--- config.mk ---
export PLATFORM = ihp-sg13g2
export DESIGN_NAME = event_hold_latch
export DESIGN_NICKNAME = d
export VERILOG_FILES = /design/src/rtl/event_hold_latch.sv
export SDC_FILE = /design/constraint.sdc
export NUM_CORES = 1
export LEC_CHECK = 0
export ABC_AREA = 1
export BUFFER_PORTS_ARGS = -buffer_cell sg13g2_buf_2
export CAP_MARGIN = 20
export CORE_AREA = 35 35 168 171
export DETAILED_ROUTE_END_ITERATION = 12
export DIE_AREA = 0 0 203 206
export HOLD_SLACK_MARGIN = 0.03
export PLACE_DENSITY = 0.49
export SLEW_MARGIN = 20
export SYNTH_ARGS = -nofsm -noshare
export SYNTH_HDL_FRONTEND = slang
export SYNTH_SLANG_ARGS = --single-unit
--- constraint.sdc ---
create_clock -name CLK -period 0.8 [get_ports CLK]
set_input_delay 0.16 -clock CLK [delete_from_list [all_inputs] [get_ports CLK]]
set_output_delay 0.16 -clock CLK [all_outputs]
set_load 0.01 [all_outputs]
--- src/rtl/event_hold_latch.sv ---
// event_hold_latch: multi-channel event capture and stretch with a one-deep per-channel queue
// Ports:
//   CLK         single clock, all state on rising edge
//   RST_N       asynchronous active-low reset
//   IN[W]       per-channel event input, sampled each edge
//   ACK[W]      per-channel release acknowledge (only used when STICKY=1)
//   CLR_MISSED  clears all MISSED bits (a same-cycle new miss wins)
//   OUT[W]      per-channel stretched event, high while the channel is not IDLE
//   MISSED[W]   sticky overflow flag, set when an event arrives with one already queued
//   BUSY        OR of OUT
// Optional: define EVENT_HOLD_EDGE_EN to count only rising edges of IN as events.
module event_hold_latch #(
  parameter int WIDTH  = 8,
  parameter int HOLD   = 4,
  parameter int STICKY = 0
) (
  input  logic             CLK,
  input  logic             RST_N,
  input  logic [WIDTH-1:0] IN,
  input  logic [WIDTH-1:0] ACK,
  input  logic             CLR_MISSED,
  output logic [WIDTH-1:0] OUT,
  output logic [WIDTH-1:0] MISSED,
  output logic             BUSY
);
  localparam int CW = $clog2(HOLD + 1);
  localparam logic [1:0] S_IDLE = 2'd0;
  localparam logic [1:0] S_HOLD = 2'd1;
  localparam logic [1:0] S_WAIT = 2'd2;

  if (WIDTH < 1 || HOLD < 1) begin : g_bad_cfg
    $fatal(1, "event_hold_latch: WIDTH and HOLD must both be >= 1");
  end

  logic [WIDTH-1:0] ev;

`ifdef EVENT_HOLD_EDGE_EN
  logic [WIDTH-1:0] prev_in;
  always_ff @(posedge CLK or negedge RST_N)
    if (!RST_N) prev_in <= '0;
    else prev_in <= IN;
  assign ev = IN & ~prev_in;
`else
  assign ev = IN;
`endif

  for (genvar i = 0; i < WIDTH; i++) begin : g_ch
    logic [1:0]    state, state_n;
    logic [CW-1:0] cnt, cnt_n;
    logic          pend, pend_n, miss, miss_n, idle, trig;
    always_comb begin
      idle    = state == S_IDLE;
      trig    = ev[i] | pend;
      state_n = idle ? (trig ? S_HOLD : S_IDLE) :
                state == S_HOLD ? (cnt != '0 ? S_HOLD : (STICKY != 0 ? S_WAIT : S_IDLE)) :
                ACK[i] ? S_IDLE : S_WAIT;
      cnt_n   = (idle && trig) ? CW'(HOLD - 1) : (cnt != '0 ? cnt - CW'(1) : '0);
      // Leaving IDLE consumes the queued event; a simultaneous new event re-arms the queue.
      pend_n  = idle ? (pend & ev[i]) : (pend | ev[i]);
      miss_n  = (!idle && ev[i] && pend) || (miss && !CLR_MISSED);
    end
    always_ff @(posedge CLK or negedge RST_N)
      if (!RST_N) begin
        state <= S_IDLE;
        cnt   <= '0;
        pend  <= 1'b0;
        miss  <= 1'b0;
      end else begin
        state <= state_n;
        cnt   <= cnt_n;
        pend  <= pend_n;
        miss  <= miss_n;
      end
    assign OUT[i]    = state != S_IDLE;
    assign MISSED[i] = miss;
  end

  assign BUSY = |OUT;
endmodule
# Word level (Yosys, flattened, before mapping)

Cells that the tools add are included.

Output and inout port bits: 17
Register bits after elaboration: 56
Word-level logic and storage cells: 202
Input bits: 19

Mux-type cells: 64
$add $sub $neg: 8
Equal/unequal tests: 8
Bitwise logic cells: 16
Reductions and logical operators: 74

Operators with widths:

| operator                                                               | number |
|---|---|
| 2-bit two-way mux                                                      | 24 |
| 3-bit two-way mux                                                      | 16 |
| 1-bit logical AND                                                      | 32 |
| 1-bit two-way mux                                                      | 24 |
| 3-bit nonzero test                                                     | 8 |
| 3-bit by 1-bit subtractor with 3-bit output (second input constant)    | 8 |
| 2-bit by 1-bit equality test with 1-bit output (second input constant) | 8 |
| 2-bit logical NOT                                                      | 8 |
| 2-bit nonzero test                                                     | 8 |
| 1-bit logical NOT                                                      | 9 |
| 1-bit bitwise AND                                                      | 8 |
| 1-bit logical OR                                                       | 8 |
| 1-bit bitwise OR                                                       | 8 |
| 8-bit OR reduction                                                     | 1 |

# Longest topological paths before layout

Gate-level depths: netlist of the first run.

Word-level depth: 5
Gate-level depth with buffers: 4
Mapped depth without buffers: 4

# Least setup slack after synthesis of the first run

No wires, ideal clock.

Kind: reg2out
Start: reg g_ch[7].state[1]
End: out BUSY
Slack: 0.165 ns
Path buffers: 0
Cell stages (with the launch flop): 5
Required time: 0.640 ns
Data arrival time: 0.475 ns
Path through: dfrbpq_1 nor2_2 nand2_1 nor2_1 nand2_1

Longest elaborated chain between the ends: 2

Ends and longest elaborated chain:

| element                | line | RTL |
|---|---|---|
| start, declared        | 48   | `logic [1:0] state, state_n;` |
| start signal, assigned | 69   | `state <= state_n;` |
| 2-bit nonzero test     | 74   | `assign OUT[i] = state != S_IDLE;` |
| 8-bit OR reduction     | 78   | `assign BUSY = \|OUT;` |
| end, declared          | 24   | `output logic BUSY` |

No other way between the ends.

# Final worst setup path of the first run

Start: reg g_ch[2].state[1]
End: out BUSY

Longest elaborated chain between the ends: 2

Ends and longest elaborated chain:

| element                | line |
|---|---|
| start, declared        | 48 |
| start signal, assigned | 69 |
| 2-bit nonzero test     | 74 |
| 8-bit OR reduction     | 78 |

No other way between the ends.

==> results of run 1 <==
==> worst reg2reg max path: cells and delay by family, from the launching register on <==
family | cells | stage delay (ns)
and+or+nand+nor | 2 | 0.18
buffers and inverters | 3 | 0.25
AOI/OAI and AO/OA | 1 | 0.10
DFF | 1 | 0.19
==> what timing repair did <==
action / 4_1_cts / 5_1_grt
setup buffers: 15 / 9
endpoints found under the hold margin: 7 / 1
gates cloned: 0 / 0
hold buffers: 7 / 1
endpoints found under the setup margin: 9 / 29
resized for setup: 30 / 23
pin swaps: 5 / 12
==> how the worst max path moves through the flow <==
| stage | end | slack (ns) | from | cells after the start |
|---|---|---|---|---|
| floorplan | BUSY | 0.16 | g_ch[7].state[1] | 4 |
| global placement | BUSY | 0.06 | g_ch[4].state[1] | 5 |
| detailed placement | BUSY | 0.06 | g_ch[4].state[1] | 5 |
| CTS | BUSY | -0.18 | g_ch[4].state[0] | 5 |
| global route | BUSY | -0.22 | g_ch[4].state[1] | 5 |
| finish | BUSY | -0.14 | g_ch[2].state[1] | 5 |
==> synthesized netlist by cell type <==
| library cell | instances | area share |
|---|---|---|
| nor2_1 | 10 | 0.017 |
| nand3b_1 | 8 | 0.024 |
| nor2b_1 | 24 | 0.051 |
| buf_1 | 8 | 0.014 |
| nor2_2 | 8 | 0.020 |
| nand2_1 | 61 | 0.10 |
| dfrbpq_1 | 56 | 0.64 |
| inv_1 | 25 | 0.032 |
| o21ai_1 | 31 | 0.065 |
| a21oi_1 | 1 | 0.0021 |
| nand3_1 | 16 | 0.034 |
==> power breakdown <==
group / internal (mW) / total (mW) / switching [mW]
Combinational: 1.49 / 2.75 / 1.27
Clock: 0.415 / 0.990 / 0.574
Sequential: 5.12 / 5.51 / 0.388
Total: 7.03 / 9.25 / 2.23
==> registers in the layout (all words and copies together) (netlist names) <==
signal	cells
g_ch.cnt	24
g_ch.state	16
g_ch.miss	8
g_ch.pend	8
==> cells by family (layout without fill, tap and decap cells) <==
| logic type | Yosys count | in the layout | share of synthesized area |
|---|---|---|---|
| simple gates | 127 | 127 | 0.248 |
| flops | 56 | 56 | 0.639 |
| buf+inv | 33 | 112 | 0.0452 |
| compound gates | 32 | 32 | 0.0676 |
==> area by class of cell <==
type	instances	area, um2	area share
clock buffer	9	131	0.0239
inverter	25	160	0.0292
multi-input combinational	159	1370	0.250
sequential	56	2770	0.505
timing repair buffer	78	1050	0.192
==> layer usage <==
metal,wire (um),track usage,share of wire
Metal2,4430,0.0647,0.57
Metal3,3390,0.0415,0.43
Metal4,15,0,0.0019
Metal5,0,0,0
==> qor.yml, run 1 <==
min_path:
  hold_path.startpoint: "IN[3]"
  worst_hold_path_type: "in -> reg"
  min_to: "g_ch[3].pend"
  timing.hold.worst_path_depth: 3
sta:
  min_period_over_period: 1.17
  pins_over_their_fanout_limit: 0
  slew_viol_final: 0
  timing.final.ws_setup_ns: -0.136
  worst_slew_pin_slew_ns: 0.210
  clock.fmax_mhz: 1070
  unrepaired_setup_endpoints_after_global_routing: "yes"
  timing.final.hold_violations: 0
  slew_hr: 0.916
  setup_tns_final_ns: -0.893
  final.min_clock_period_ns: 0.936
  finalHoldWorstSlack_ns: 0.110
  final-setup-viol-count: 11
  layout_skew_ns: 0.00475
placed_design:
  placed_area_um2: 4820
  place.detailed.hpwl_um: 6030
  gp_congestion: 0.505
  place.detailed.instances: 292
  buffer_ports.inserted: 35
  pre_cts_slack_ns: 0.0587
detailed_routing:
  detailedRoute.firstPassIterationCount: 4
  wl_um: 7830
  iteration_0_drc_count_of_the_detailed_router: 41
  vias_per_cell: 5.39
  drc: 0
  detailroute.via_count: 1761
  route.detailed.wl_per_inst_um: 24.0
  antenna_left: 0
logic_synthesis:
  syn-cell-area_um2: 4290
  synth.yosys.seq_area_share: 0.639
  postSynthNetCount: 267
  postSynthRegisterBits: 56
  syn_avg_cell_area_um2: 17.3
  post_synth_inst_count: 248
  ys_types: 11
  synth-warning-count: 1
clock_tree:
  path_clk_slew_ns: 0.05
  cts-buffers-inserted: 9
  h-tree-depth: 3
  ctsLongestPathBuffers: 2
  clkLatencyLatePin_ns: 0.24
  tritoncts: "done"
  clkSinkCount: 56
  root_buffer: "buf_4"
worst_setup_path:
  critical_path_arrival_ns: 0.78
  path_max_fanout: 2
  critPathMostFrequentCell: "nor2_2"
  regToRegSetupSlack_ns: -0.03
  cp.buffers_inverters: 1
  slowest_delay_ns: 0.19
  timing.reg2reg.worst_path_depth: 6
  timing.critical_path.from_type: "register"
  family_of_cells_with_the_greatest_summed_delay_on_the_critical_path: "simple AND/OR/NAND/NOR gates"
  worst_setup_path_end_kind: "output pin"
  critical_path_cell_by_cell: "nor2_2 > nand2_2 > nor2_2 > nand2_1 > buf_2"
  rr_startpoint: "g_ch[4].state[1]"
  crit_type: "reg -> out"
  crit_slowest_cell: "dfrbpq_2"
  reg2reg_to: "g_ch[4].cnt[2]"
  worst_ep_required_time_ns: 0.64
grt:
  grt_max_degree: 9
  grt.total_usage: 0.0259
  grt_pass1_wl_um: 12100
  first_global_vias: 1880
  global_route.overflow_total: 0
  antenna_violations_before_repair: 0
pwr:
  cellPowerDensity_nw_per_um2: 1690
  power.ir.vdd_worst_mv: 8.17
  p_leak_nw: 792
  post-layout-total-power_mw: 9.25
cells_and_area:
  final_cells: 327
  diodes: 0
  most_common_cell_after_layout_fill_and_taps_aside: "nand2_1"
  final_cell_area_um2: 5470
  final_util: 0.311
  nNetsFinal: 348
  most_frequent_cells_in_the_layout: "nand2_1, dfrbpq_1, buf_2, o21ai_1, nor2b_1"
  post_route_cells_drive_above_1_share: 0.300
  area_delta_synth_final_pct: 27.5
  fillerInstances: 1165
floorplanning:
  well_tap_count: 0
  die_height_um: 206
  floorplan.initialDensity: 0.244
  die_area_um2: 41800
  fp.dieW_um: 203
  num_io_pins: 36
  floorplan.core_area_um2: 17600
  std_cell_rows: 35
flow_run:
  max-cap-violations: 0
run_status:
  failed_checks: "negative setup slack"
  run_status: "complete, but fails checks"
Power figures use the tool's default switching activity.
==> run 2: changes to the inputs <==
- CELL_PAD_IN_SITES_DETAIL_PLACEMENT: default -> 0
- CELL_PAD_IN_SITES_GLOBAL_PLACEMENT: default -> 1
- GPL_TIMING_DRIVEN: default -> 1
- PLACE_DENSITY: 0.49 -> 0.56
==> run 2 against run 1 <==
  * Final area down 0.36%
  * Maximum frequency down 2.2%
  * Setup slack worse by 0.021 ns
  * Critical path depth unchanged
  * Hold slack better by 0.0059 ns
  * Via count is 1.2% lower
  * Clock-buffer cell count unchanged
  * Cell count is 2.1% higher
  * The run still ends with negative setup slack unresolved
  * Die area stayed put
  * Global-route usage hardly changed
  * Clock power increased by 0.9%
  * Critical endpoint is now OUT[1]
  * Flip-flop and latch count unchanged
==> qor.yml, run 2 (same netlist as run 1, synthesis figures left out) <==
run_status:
  run_status: "complete, but fails checks"
  failed_checks: "negative setup slack"
detailed_routing:
  antenna_left: 0
  wl_um: 7870
  detailroute.via_count: 1739
  detailedRoute.firstPassIterationCount: 4
  drc: 0
  route.detailed.wl_per_inst_um: 23.6
  iteration_0_drc_count_of_the_detailed_router: 46
  vias_per_cell: 5.21
cells_and_area:
  layout_top_registers: "g_ch.cnt x24, g_ch.state x16"
  most_common_cell_after_layout_fill_and_taps_aside: "nand2_1"
  fillerInstances: 1170
  area.sequential_um2: 2770
  most_frequent_cells_in_the_layout: "nand2_1, buf_2, dfrbpq_1, o21ai_1, nor2b_1"
  area_delta_synth_final_pct: 27.0
  nNetsFinal: 355
  multi_input_gate_area_um2: 1380
  max_reg_flops: 24
  post_route_cells_drive_above_1_share: 0.308
  largest-register: "g_ch.cnt"
  final_util: 0.310
  diodes: 0
placed_design:
  buffer_ports.inserted: 35
  place.detailed.hpwl_um: 5950
  pre_cts_slack_ns: 0.0318
  gp_congestion: 0.514
worst_setup_path:
  critical_path_arrival_ns: 0.80
  worst_setup_path_end_kind: "output pin"
  timing.critical_path.from_type: "register"
  timing.critical_path.from: "g_ch[1].state[1]"
  rr_startpoint: "g_ch[1].state[1]"
  timing.reg2reg.worst_path_depth: 6
  path_max_fanout: 3
  worst_ep_required_time_ns: 0.64
  crit_type: "reg -> out"
sta:
  layout_skew_ns: 0.00277
  slew_hr: 0.910
  final.min_clock_period_ns: 0.957
  min_period_over_period: 1.20
  clock.fmax_mhz: 1050
  setup_tns_final_ns: -0.890
  slew_viol_final: 0
  pins_over_their_fanout_limit: 0
  timing.final.hold_violations: 0
  worst_slew_pin_slew_ns: 0.226
  timing.final.ws_setup_ns: -0.157
  final-setup-viol-count: 12
  unrepaired_setup_endpoints_after_global_routing: "yes"
grt:
  antenna_violations_before_repair: 0
  first_global_vias: 1866
  grt.total_usage: 0.0262
  grt_pass1_wl_um: 12000
  global_route.overflow_total: 0
  grt_max_degree: 9
min_path:
  worst_hold_path_type: "in -> reg"
  hold_path.startpoint: "IN[3]"
  timing.hold.worst_path_depth: 3
clock_tree:
  cts-buffers-inserted: 9
  clkSinkCount: 56
  ctsLongestPathBuffers: 2
  h-tree-depth: 3
  path_clk_slew_ns: 0.05
  root_buffer: "buf_4"
  tritoncts: "done"
  clkLatencyLatePin_ns: 0.23
floorplanning:
  die_area_um2: 41800
  floorplan.initialDensity: 0.244
  floorplan.core_area_um2: 17600
  well_tap_count: 0
  num_io_pins: 36
  std_cell_rows: 35
  die_height_um: 206
  fp.dieW_um: 203
pwr:
  cellPowerDensity_nw_per_um2: 1700
  p_leak_nw: 791
  power.ir.vdd_worst_mv: 19.3
flow_run:
  max-cap-violations: 0
## run 2: changes by cell type in the layout (fill, tap and decap cells not counted)
cell	change
nand2_1	-1
nand2_2	+1
dfrbpq_1	-1
inv_2	+1
dfrbpq_2	+1
nor2_2	+1
buf_8	-5
inv_8	-1
nor2_1	-1
buf_2	+7
buf_1	+5
## run 2: area by class of cell
cell class	count	share of cell area
clock buffers	9	0.0240
flip-flops and latches	56	0.508
repair buffers	85	0.189
inverters	25	0.0273
multi-input cells	159	0.252
## run 2: critical path: stages, from the launching register on
cell and delay [ns]:
dfrbpq_2 0.20, nor2_2 0.09, buf_2 0.10, buf_8 0.07, inv_2 0.03, buf_8 0.07
## run 2: worst paths after layout
check / endpoint / slack (ns)
worst min register to register: g_ch[5].cnt[2] / 0.29
worst max register to register: g_ch[1].cnt[2] / -0.03
min in group asynchronous: g_ch[4].state[0] / 0.22
worst max-delay path: OUT[1] / -0.16
worst min-delay path: g_ch[3].pend / 0.12
max in group asynchronous: g_ch[4].cnt[1] / 0.39
## run 2: per-layer routing
| layer | up-vias | GRT usage | wire length [um] |
|---|---|---|---|
| Metal1 | 1002 | - | - |
| Metal2 | 731 | 0.0624 | 4390 |
| Metal3 | 6 | 0.0441 | 3460 |
| Metal4 | 0 | 0 | 17 |
| Metal5 | - | 0 | 0 |
## run 2: timing repair
action / CTS / global route
endpoints found under the hold margin: 8 / 0
setup buffers: 14 / 12
gates resized for setup: 35 / 21
pin swaps: 13 / 10
setup endpoints to repair: 9 / 30
hold buffers: 8 / 0
## run 2: report_power, final
part / total (mW) / internal [mW] / switching [mW]
clock: 0.999 / 0.416 / 0.583
combinational: 2.75 / 1.49 / 1.26
sequential: 5.51 / 5.13 / 0.385
## run 2: stage by stage
| stage | hold WS (ns) | power [mW] | instances | instance area (um2) |
|---|---|---|---|---|
| CTS | 0.0991 | 9.06 | 326 | 5270 |
| finish | 0.116 | 9.26 | 334 | 5450 |
| detailed placement | 0.273 | 7.60 | 296 | 4770 |
| floorplan | 0.213 | 6.79 | 248 | 4290 |
| global route | 0.0861 | 9.82 | 334 | 5450 |
| global placement | 0.273 | 7.57 | 296 | 4770 |
